==> src/rtl/afifo_rd_stream.sv <==
// Async-FIFO read-side consumer: pops the FIFO, absorbs its 1-cycle read latency and
// re-presents words on a valid/ready stream through a 2-entry skid buffer.
module afifo_rd_stream #(
    parameter int DATA_W = 8,
    parameter int CNT_W  = 16
) (
    input  logic              rdclk,
    input  logic              rd_rst,
    input  logic              empty,
    output logic              pop,
    input  logic [DATA_W-1:0] data_out,
    input  logic              enable,
    output logic              m_valid,
    output logic [DATA_W-1:0] m_data,
    input  logic              m_ready,
    output logic [CNT_W-1:0]  word_cnt,
    output logic              busy
);

    logic [1:0]        r_occ;
    logic              r_infl;
    logic [DATA_W-1:0] r_head;
    logic [DATA_W-1:0] r_skid;
    logic [CNT_W-1:0]  r_cnt;

    logic              w_xfer;
    logic [1:0]        w_level;
    logic [1:0]        w_occ_nxt;
    logic [DATA_W-1:0] w_head_nxt;
    logic [DATA_W-1:0] w_skid_nxt;

    assign m_valid  = (r_occ != 2'd0);
    assign m_data   = r_head;
    assign word_cnt = r_cnt;
    assign busy     = (r_occ != 2'd0) | r_infl;
    assign w_xfer   = m_valid & m_ready;

    // Occupancy after this cycle's capture and transfer; pop only if a slot remains for
    // the word it will return next cycle. The m_ready -> pop path is deliberate.
    assign w_level = r_occ + {1'b0, r_infl} - {1'b0, w_xfer};
    assign pop     = ~rd_rst & enable & ~empty & (w_level < 2'd2);

    always_comb begin
        w_head_nxt = r_head;
        w_skid_nxt = r_skid;
        w_occ_nxt  = (w_level > 2'd2) ? 2'd2 : w_level;
        case (r_occ)
            2'd0: begin
                if (r_infl) w_head_nxt = data_out;
            end
            2'd1: begin
                if (w_xfer) begin
                    if (r_infl) w_head_nxt = data_out;
                end else if (r_infl) begin
                    w_skid_nxt = data_out;
                end
            end
            default: begin
                if (w_xfer) begin
                    w_head_nxt = r_skid;
                    if (r_infl) w_skid_nxt = data_out;
                end
            end
        endcase
    end

    always_ff @(posedge rdclk or posedge rd_rst) begin
        if (rd_rst) begin
            r_occ  <= 2'd0;
            r_infl <= 1'b0;
            r_head <= '0;
            r_skid <= '0;
            r_cnt  <= '0;
        end else begin
            r_occ  <= w_occ_nxt;
            r_infl <= pop;
            r_head <= w_head_nxt;
            r_skid <= w_skid_nxt;
            if (w_xfer) r_cnt <= r_cnt + {{(CNT_W-1){1'b0}}, 1'b1};
        end
    end

endmodule
==> config.mk <==
export PLATFORM = asap7
export DESIGN_NAME = afifo_rd_stream
export DESIGN_NICKNAME = d
export VERILOG_FILES = /design/src/rtl/afifo_rd_stream.sv
export SDC_FILE = /design/constraint.sdc
export NUM_CORES = 1
export LEC_CHECK = 0
export ABC_CLOCK_PERIOD_IN_PS = 210
export BUFFER_PORTS_ARGS = -buffer_cell BUFx2_ASAP7_75t_R
export CAP_MARGIN = 20
export CORE_MARGIN = 2
export CORE_UTILIZATION = 30
export CORNER = BC
export CTS_BUF_LIST = BUFx16f_ASAP7_75t_R
export DETAILED_ROUTE_END_ITERATION = 12
export PLACE_DENSITY = 0.59
export SLEW_MARGIN = 5
export SYNTH_ARGS = -nofsm -noshare
export SYNTH_HDL_FRONTEND = slang
export SYNTH_SLANG_ARGS = --single-unit
==> constraint.sdc <==
# times in ps, capacitances in fF
create_clock -name rdclk -period 210 [get_ports rdclk]
set_input_delay 21 -clock rdclk [delete_from_list [all_inputs] [get_ports rdclk]]
set_output_delay 21 -clock rdclk [all_outputs]
set_load 0.5 [all_outputs]
### After elaboration in Yosys (flattened, before gate mapping)

Cells that the tools add are included.

* $add $sub $neg: 3
* $lt $le $gt $ge: 2
* eq/ne operators: 3
* mux-type cells: 9
* bitwise gates (word level): 8
* reduce and logical (&&, ||, !) cells: 6

Operators with widths (number)
* two-way mux 8 bit: 6
* case mux 8 bit (2 select lines): 2
* adder 16 x 1 -> 16 bit (second input constant): 1
* nonzero test 2 bit: 3
* AND 1 bit: 4
* != test 2 bit (second input constant): 2
* inverter 1 bit: 3
* AND reduction 3 bit: 1
* adder 2 x 1 -> 2 bit: 1
* == test 2 x 1 -> 1 bit (second input constant): 1
* greater-than comparator 2 bit (second input constant): 1
* zero test 2 bit: 1
* < comparator 2 bit (second input constant): 1
* two-way mux 2 bit: 1
* AND reduction 2 bit: 1
* subtractor 2 x 1 -> 2 bit: 1
* bitwise OR 1 bit: 1

* bits in registers: 35
* input bits: 13
* output and inout port bits: 27
* logic and storage cells: 36

### Longest topological paths before layout

Gate-level depths: netlist of the first run.

* depth in word-level cells: 5
* mapped depth: 6
* mapped depth without buffers: 5

### Worst setup path before layout of the first run

OpenSTA, ideal clock, no wires.

* path kind: register to register
* from: register r_occ[1]
* to: register r_cnt[9], in the netlist word_cnt[9]
* library setup time: 15.2 ps
* data arrival time: 161.5 ps
* required time: 194.8 ps
* slack: 33.3 ps
* stages on the path, launching flop included: 6
* buffers on the path: 1
* period minus slack after synthesis: 176.7 ps
* cells stage by stage: DFFASRHQNx1 > AND2x4 > OR3x2 > BUFx6f > OR4x1 > XNOR2x1

* word-level cells in the longest chain between the ends: 2

Ends and longest elaborated chain
* start, declared: RTL line 20 `logic [1:0] r_occ;`
* start signal, assigned: RTL line 75 `r_occ <= w_occ_nxt;`
* nonzero test 2 bit: RTL line 32 `assign m_valid = (r_occ != 2'd0);`
* AND 1 bit: RTL line 36 `assign w_xfer = m_valid & m_ready;`
* end signal, assigned: RTL line 79 `if (w_xfer) r_cnt <= r_cnt + {{(CNT_W-1){1'b0}}, 1'b1};`
* end, declared: RTL line 24 `logic [CNT_W-1:0] r_cnt;`

Every way passes these cells.
A chain may end at the register's enable or synchronous reset.

### Worst setup path after layout of the first run

* from: register r_infl
* to: output pop

* word-level cells in the longest chain between the ends: 4

Ends and longest elaborated chain
* start, declared: RTL line 21 `logic r_infl;`
* start signal, assigned: RTL line 76 `r_infl <= pop;`
* adder 2 x 1 -> 2 bit: RTL line 40 `assign w_level = r_occ + {1'b0, r_infl} - {1'b0, w_xfer};`
* subtractor 2 x 1 -> 2 bit: RTL line 40
* < comparator 2 bit: RTL line 41 `assign pop = ~rd_rst & enable & ~empty & (w_level < 2'd2);`
* AND 1 bit: RTL line 41
* end, declared: RTL line 10 `output logic pop,`

Every way passes these cells.

==> flow_summary.yaml, run 1 <==
outcome:
  outcome: "finished, final reports clean"
clock_network:
  cts_resized: 0
  htree_levels: 2
  cts_sinks: 35
  clk_latency_ps: 31
  cts_made_buffers: 5
  postCtsSetupBuffers: 0
  clockBufferDepth: 2
  cts-root-buf: "BUFx16f"
  clkTransAtPathRegs_ps: 9
  cts_tree: "done"
  hold_buffers: 0
cells_and_area:
  areaGrowthSynthToFinish_pct: 29.02
  final_common_cell: "BUFx2"
  multi_input_area_um2: 12.09
  layout_common_cells: "BUFx2, INVx1, DFFASRHQNx1, TIEHIx1, OA21x2"
  drive_above_1_share_pct: 35.21
  regArea_um2: 13.27
  diodes: 0
  n_fill_cell: 472
  final_nets: 279
worst_setup_path:
  end_kind: "primary output"
  slowest_stage: "DFFASRHQNx1"
  cp.arrival_ps: 176
  crit_buf_inv: 2
  critPathLaunchType: "flip-flop"
  path_class: "flip-flop to primary output"
  cp.required_ps: 189
  crit_chain: "INVx1 > AO21x1 > AND3x1 > NOR2x1 > BUFx2"
  critPathMaxFanout: 7
  max_stage_delay_ps: 60
  critical_path.top_delay_family: "flip-flops"
sta:
  max_freq_ghz: 5.067
  worst_pin_slew_ps: 88.69
  slew-limit-headroom_pct: 72.29
  fin_crit_ps: 197.3
  hold_viol: 0
  setup_viol: 0
  setup_ws_ps: 12.66
  tns_ps: 0
  slew_violations: 0
  finalClockSkew_ps: 2.271
  fin_crit_sh_pct: 93.97
  grt_setup_unrepaired: "false"
die:
  num_io_pins: 40
  initial_core_util_pct: 30.77
  dieHeight_um: 13.62
  dieArea_um2: 185.6
  core_um2: 90.32
  die_w_um: 13.62
  rows: 35
min_path:
  hold_class: "primary input to flip-flop"
global_routing:
  grt_usage_pct: 3.558
  grt_pass1_vias: 1686
  grt_max_degree: 36
  grt_overflow: 0
  grt_pass1_wl_um: 843
drt:
  ant_nets: 0
  wire_per_inst_um: 1.531
  drc: 0
  finalWirelength_um: 516
  vias_per_cell: 5.377
  vias: 1812
  drtPass1Iterations: 3
  drtIter0Drc: 60
yosys:
  yosysWarningCount: 1
  synthCells: 187
  syn_area_um2: 27.79
  synth_area_per_cell_um2: 0.1486
  synth_cell_type_count: 28
  ys_ff_latch: 35
  synth_seq_area_share_pct: 47.74
place:
  place_ws_ps: 28.01
  place.detailed.hpwl_um: 394.8
  globalplace.congestion: 0.5372
  io_buffers: 39
power:
  total_leakage_power_nw: 17.32
  peakVddDrop_mv: 6.508
  power.density_mw_per_mm2: 28220
run:
  maxCapViolCount: 0
area by class of cell:
type | instances | area share [%]
tie cells | 35 | 4.270
clock buffers | 5 | 4.473
clock inverters | 3 | 0.4473
well taps | 70 | 5.693
repair buffers | 46 | 9.638
inverters | 38 | 4.758
multi-input cells | 105 | 33.71
flip-flops and latches | 35 | 37.01
synth_stat cells:
library cell	n	area (µm²)
INVx1	36	1.575
DFFASRHQNx1	35	13.27
OA21x2	17	1.735
AO21x1	11	0.9623
NOR2x1	11	0.9623
OR3x1	11	0.9623
NAND2x1	10	0.8748
AO211x2	8	1.866
OR4x1	7	0.7144
XNOR2x1	6	1.050
XNOR2x2	6	0.9623
BUFx2	5	0.3645
OAI21x1	4	0.4666
AND2x2	3	0.2624
AND3x1	3	0.2624
BUFx3	2	0.1750
AND2x4	1	0.1458
AO22x1	1	0.1312
AOI21x1	1	0.1166
AOI22x1	1	0.1458
BUFx6f	1	0.1458
INVx2	1	0.05832
INVx3	1	0.07290
NAND2x2	1	0.1458
OR2x2	1	0.08748
OR3x2	1	0.1021
OR3x4	1	0.1312
TIEHIx1	1	0.04374
metrics by stage:
stage	std cells	cell area, µm²	utilization, %	hold WS, ps	power [mW]
final	337	35.85	39.69	6.357	1.012
after global routing	337	35.85	39.69	6.889	1.049
after CTS	337	35.85	39.69	6.358	1.023
after detailed placement	329	34.09	37.74	39.98	0.6932
after global placement	329	34.09	37.74	39.36	0.6912
after floorplan	221	29.28	-	27.36	0.5990
sequential cells by signal, indices dropped and copies added, names as in the netlist:
register  flops
word_cnt     16
r_skid        8
r_occ         2
r_infl        1
m_data        8
layer usage:
metal | GRT usage (%) | vias up | wire, µm | part of all wire [%]
M4 | 1.537 | 27 | 36 | 7.0
M1 | - | 712 | - | -
M2 | 7.671 | 999 | 210 | 41
M5 | 1.419 | 0 | 25 | 4.8
M3 | 6.811 | 74 | 243 | 47
M6 | 0 | 0 | 0 | 0
M7 | 0 | - | 0 | 0
tightest hold or removal path, delay by kind of cell:
kind | cells | cell delay (ps)
buffers and inverters | 1 | 10
and+or+nand+nor | 2 | 18
path summary, 6_finish.rpt:
kind | from | end | slack (ps) | depth (start not counted)
max reg2reg | word_cnt[1]$_DFFE_PP0P_ | word_cnt[11]$_DFFE_PP0P_ | 27 | 4
min | empty | r_infl$_DFF_PP0_ | 6 | 3
min in group asynchronous | rd_rst | r_infl$_DFF_PP0_ | 15 | 3
max | r_infl$_DFF_PP0_ | pop | 13 | 5
max in group asynchronous | rd_rst | r_skid[3]$_DFFE_PP0P_ | 168 | 3
min reg2reg | word_cnt[15]$_DFFE_PP0P_ | word_cnt[15]$_DFFE_PP0P_ | 43 | 2
report_power, final:
| group | internal, mW | switching (mW) |
|---|---|---|
| Combinational | 0.162 | 0.115 |
| Clock | 0.220 | 0.107 |
| Sequential | 0.333 | 0.0740 |
logic make-up after synthesis:
logic type,after synthesis,synth area share [%]
compound gates,43,19.52
buf+inv,46,8.604
simple gates,50,16.74
xor+xnor,12,7.240
flops,35,47.74
other cells,1,0.1574
(Power assumes the default switching activity.)
==> inputs of run 2 (changes only) <==
--- a/config.mk
+++ b/config.mk
@@ -14,6 +14,7 @@
 export CTS_BUF_LIST = BUFx16f_ASAP7_75t_R
 export DETAILED_ROUTE_END_ITERATION = 12
 export PLACE_DENSITY = 0.59
+export SETUP_SLACK_MARGIN = 20.0
 export SLEW_MARGIN = 5
 export SYNTH_ARGS = -nofsm -noshare
 export SYNTH_HDL_FRONTEND = slang
==> run 2 against run 1 <==
Compared with the run above:
- cell area rose by 1.3%
- sequential cell count did not move
- via count rose by 1.2%
- critical path depth rose by 1
==> flow_summary.yaml, run 2 (synthesis gave the netlist of run 1 again) <==
outcome:
  outcome: "finished, final reports clean"
place:
  io_buffers: 39
  place_ws_ps: 28.01
  place.detailed.hpwl_um: 394.8
  dp.cells: 329
  globalplace.congestion: 0.5372
worst_setup_path:
  cp.arrival_ps: 168
  cp.required_ps: 189
  r2r_start: "r_occ[1]$_DFF_PP0_"
  reg2regPathDepth: 5
  critPathMaxFanout: 3
  worstReg2RegEnd: "word_cnt[11]$_DFFE_PP0P_"
  path_class: "flip-flop to primary output"
  rrSetupSlack_ps: 25
  end_kind: "primary output"
  critPathLaunchType: "flip-flop"
clock_network:
  clk_latency_ps: 31
  clockBufferDepth: 2
  hold_buffers: 0
  clkTransAtPathRegs_ps: 8
  cts-root-buf: "BUFx16f"
  htree_levels: 2
  cts_sinks: 35
  cts_made_buffers: 5
  cts_tree: "done"
cells_and_area:
  post-route-util_pct: 40.19
  n_fill_cell: 476
  layout_common_cells: "BUFx2, INVx1, DFFASRHQNx1, TIEHIx1, OA21x2"
  largest_reg_flops: 16
  diodes: 0
  regArea_um2: 13.27
  final_common_cell: "BUFx2"
  final_nets: 284
  multi_input_area_um2: 12.09
  drive_above_1_share_pct: 36.40
  areaGrowthSynthToFinish_pct: 30.64
  fin_cells: 342
sta:
  worst_pin_slew_ps: 88.67
  fin_crit_sh_pct: 89.83
  max_freq_ghz: 5.301
  fin_crit_ps: 188.6
  hold_viol: 0
  hold_slack_ps: 9.229
  slew_violations: 0
  slew-limit-headroom_pct: 72.29
  grt_setup_unrepaired: "true"
  tns_ps: 0
  setup_ws_ps: 21.36
  finalClockSkew_ps: 2.215
  setup_viol: 0
power:
  peakVddDrop_mv: 6.522
  pwr-share-seq_pct: 40.1
  pwr-share-clk_pct: 32.3
  switching_share_pct: 29.27
  intPower_uw: 716.7
  total_leakage_power_nw: 18.00
  combPwrFrac_pct: 27.6
  power.density_mw_per_mm2: 27910
  p_sw_uw: 296.6
drt:
  finalWirelength_um: 521
  vias: 1834
  ant_nets: 0
  drc: 0
  wire_per_inst_um: 1.523
  vias_per_cell: 5.363
  drtPass1Iterations: 3
  drtIter0Drc: 58
min_path:
  hold_depth: 3
  min_to: "r_infl$_DFF_PP0_"
  hold_class: "primary input to flip-flop"
  hp-start: "empty"
global_routing:
  grt_overflow: 0
  grt_pass1_wl_um: 857
  grt_pass1_vias: 1706
  grt_max_degree: 36
  grt_usage_pct: 3.615
die:
  core_um2: 90.32
  dieHeight_um: 13.62
  die_w_um: 13.62
  initial_core_util_pct: 30.77
  dieArea_um2: 185.6
  rows: 35
  num_io_pins: 40
run:
  maxCapViolCount: 0
## run 2: how the worst max path moves through the flow
stage | start | to | slack (ps) | cells past startpoint
after floorplan | r_occ[1]$_DFF_PP0_ | word_cnt[9]$_DFFE_PP0P_ | 33 | 5
after global placement | word_cnt[1]$_DFFE_PP0P_ | word_cnt[11]$_DFFE_PP0P_ | 30 | 4
after detailed placement | word_cnt[1]$_DFFE_PP0P_ | word_cnt[11]$_DFFE_PP0P_ | 28 | 4
after CTS | r_occ[1]$_DFF_PP0_ | pop | 20 | 6
after global routing | r_occ[1]$_DFF_PP0_ | pop | 16 | 6
final | r_occ[1]$_DFF_PP0_ | pop | 21 | 6
## run 2: per-stage QoR
stage / power [mW] / area [µm²]
5_1_grt: 1.051 / 36.30
6_report: 1.013 / 36.30
2_1_floorplan: 0.5990 / 29.28
4_1_cts: 1.024 / 36.22
3_5_place_dp: 0.6932 / 34.09
3_3_place_gp: 0.6912 / 34.09
## run 2: cell type report
| cell class | instances | area share, % |
|---|---|---|
| sequential | 35 | 36.55 |
| tie | 35 | 4.217 |
| inverter | 38 | 4.699 |
| multi-input combinational | 105 | 33.29 |
| clock buffer | 5 | 4.418 |
| timing repair buffer | 51 | 10.76 |
| clock inverter | 3 | 0.4418 |
| tap | 70 | 5.622 |
## run 2: critical path, cell delays in order, from the launching register on
cell         delay, ps
DFFASRHQNx1         45
BUFx3               19
AO21x1              17
NAND2x1              8
AND3x1              22
NOR2x1              11
BUFx3               14
## run 2: power groups by stage
| stage | logic [mW] | registers (mW) | clock network (mW) |
|---|---|---|---|
| 5_1_grt | 0.299 | 0.413 | 0.339 |
| 2_1_floorplan | 0.196 | 0.403 | 0 |
| 3_5_place_dp | 0.282 | 0.411 | 0 |
| 6_report | 0.280 | 0.406 | 0.327 |
| 4_1_cts | 0.286 | 0.407 | 0.331 |
| 3_3_place_gp | 0.283 | 0.408 | 0 |
## run 2: metal layers
metal	up-vias	routed length, µm	GRT usage [%]
M7	-	0	0
M6	0	0	0
M5	0	25	1.419
M4	27	33	1.537
M3	69	247	6.976
M2	1016	214	7.768
M1	722	-	-
## run 2: timing repair
action / 4_1_cts / 5_1_grt
pin swaps: 2 / 0
gates resized for setup: 1 / 0
setup buffers: 4 / 1
cloned: 0 / 0
endpoints found under the setup margin: 1 / 1
==> inputs of run 3 (changes only) <==
--- a/config.mk
+++ b/config.mk
@@ -9,11 +9,11 @@
 export BUFFER_PORTS_ARGS = -buffer_cell BUFx2_ASAP7_75t_R
 export CAP_MARGIN = 20
 export CORE_MARGIN = 2
-export CORE_UTILIZATION = 30
+export CORE_UTILIZATION = 35
 export CORNER = BC
 export CTS_BUF_LIST = BUFx16f_ASAP7_75t_R
 export DETAILED_ROUTE_END_ITERATION = 12
-export PLACE_DENSITY = 0.59
+export PLACE_DENSITY = 0.65
 export SETUP_SLACK_MARGIN = 20.0
 export SLEW_MARGIN = 5
 export SYNTH_ARGS = -nofsm -noshare
==> run 3 against run 2 <==
Compared with the run above:
- power up 0.38%
- critical path type unchanged
- cell count down 1.8%
- sequential share of layout area up 0.13 points
- critical path depth unchanged
- register-to-register slack about the same
- clock-buffer cell count unchanged
- first-iteration DRC count down 41%
- combinational power up 4%
- highest routed layer unchanged
- critical endpoint unchanged
==> flow_summary.yaml, run 3 (synthesis gave the netlist of run 1 again) <==
global_routing:
  grt_pass1_vias: 1795
  grt_pass1_wl_um: 854
  grt_usage_pct: 3.945
  grt_max_degree: 36
  grt_overflow: 0
die:
  rows: 32
  dieArea_um2: 166.7
  core_um2: 76.52
  num_io_pins: 40
  die_w_um: 12.91
  dieHeight_um: 12.91
  initial_core_util_pct: 36.32
place:
  place.detailed.hpwl_um: 397.2
  io_buffers: 39
  globalplace.congestion: 0.5515
  placedInstanceArea_um2: 34.09
  place_ws_ps: 28.90
clock_network:
  cts_tree: "done"
  cts_made_buffers: 5
  cts-root-buf: "BUFx16f"
  htree_levels: 2
  clkTransAtPathRegs_ps: 8
  clockBufferDepth: 2
  hold_buffers: 0
  cts_sinks: 35
  clk_latency_ps: 32
power:
  peakVddDrop_mv: 7.557
  total_power_mw: 1.017
  power.density_mw_per_mm2: 28120
  total_leakage_power_nw: 18.04
cells_and_area:
  diodes: 0
  areaGrowthSynthToFinish_pct: 30.17
  final_nets: 285
  final_common_cell: "BUFx2"
  finalInstanceArea_um2: 36.17
  layout_common_cells: "BUFx2, INVx1, DFFASRHQNx1, TIEHIx1, OA21x2"
  drive_above_1_share_pct: 37.13
  largest_reg_flops: 16
sta:
  setup_ws_ps: 24.27
  fin_crit_sh_pct: 88.44
  slew-limit-headroom_pct: 74.70
  slew_violations: 0
  worst_pin_slew_ps: 80.97
  max_freq_ghz: 5.384
  tns_ps: 0
  fin_crit_ps: 185.7
  setup_viol: 0
  hold_viol: 0
  finalClockSkew_ps: 2.961
  grt_setup_unrepaired: "false"
min_path:
  hold_depth: 3
  hold_class: "primary input to flip-flop"
  hp-start: "empty"
  min_to: "r_infl$_DFF_PP0_"
worst_setup_path:
  rrSetupSlack_ps: 26
  path_class: "flip-flop to primary output"
  max_stage_delay_ps: 42
  cp.required_ps: 189
  reg2regPathDepth: 4
  critPathLaunchType: "flip-flop"
  crit_buf_inv: 2
  critPathMaxFanout: 3
  critical_path.top_delay_family: "flip-flops"
  slowest_stage: "DFFASRHQNx1"
  worstReg2RegEnd: "word_cnt[11]$_DFFE_PP0P_"
  cp.arrival_ps: 165
  r2r_start: "word_cnt[1]$_DFFE_PP0P_"
  end_kind: "primary output"
  crit_chain: "BUFx3 > AO21x1 > NAND2x1 > AND3x1 > NOR2x1 > BUFx2"
drt:
  finalWirelength_um: 522
  drc: 0
  ant_nets: 0
  vias_per_cell: 5.452
  drtPass1Iterations: 3
  drtIter0Drc: 34
  wire_per_inst_um: 1.554
  vias: 1832
run:
  maxCapViolCount: 0
outcome:
  outcome: "finished, final reports clean"
run 3: report_power, final:
| part | internal, mW | switching [mW] |
|---|---|---|
| logic | 0.168 | 0.122 |
| registers | 0.333 | 0.0689 |
| clock network | 0.219 | 0.107 |
| total | 0.720 | 0.297 |
run 3: tightest hold or removal path, cell delays in order:
cell and delay (ps):
BUFx2 10, OR3x1 11, NOR2x1 9
run 3: worst max-delay path by stage:
stage,start,end,cells after the start
floorplan,r_occ[1]$_DFF_PP0_,word_cnt[9]$_DFFE_PP0P_,5
global placement,word_cnt[1]$_DFFE_PP0P_,word_cnt[11]$_DFFE_PP0P_,4
detailed placement,word_cnt[1]$_DFFE_PP0P_,word_cnt[11]$_DFFE_PP0P_,4
CTS,r_occ[1]$_DFF_PP0_,pop,6
global route,r_occ[1]$_DFF_PP0_,pop,6
finish,r_occ[1]$_DFF_PP0_,pop,6
run 3: what timing repair did:
action | CTS | global route
pin swaps | 0 | 1
gates resized for setup | 0 | 1
setup endpoints to repair | 1 | 1
setup buffers | 4 | 0
run 3: metal layers:
layer	part of all wire (%)	routed length (µm)	up-vias	global-route usage, %
M6	0	0	0	0
M5	5.4	28	0	1.715
M3	49	254	75	7.726
M7	0	0	-	0
M1	-	-	723	-
M2	37	195	1007	7.997
M4	8.2	43	27	1.913
run 3: area by class of cell:
cell class,count,area [µm²]
Fill cell,423,40.34
Inverter,38,1.720
Timing Repair Buffer,52,3.980
Sequential cell,35,13.27
Multi-Input combinational cell,105,12.09
Clock buffer,5,1.604
Tap cell,64,1.866
Clock inverter,2,0.1166
Tie cell,35,1.531
run 3: through the flow:
| stage | utilization, % | std cells | hold WS, ps |
|---|---|---|---|
| final | 47.28 | 336 | 9.690 |
| after global routing | 47.28 | 336 | 10.35 |
| after CTS | 47.26 | 336 | 6.756 |
| after detailed placement | 44.55 | 325 | 40.26 |
| after global placement | 44.55 | 325 | 39.72 |
| after floorplan | - | 221 | 27.36 |
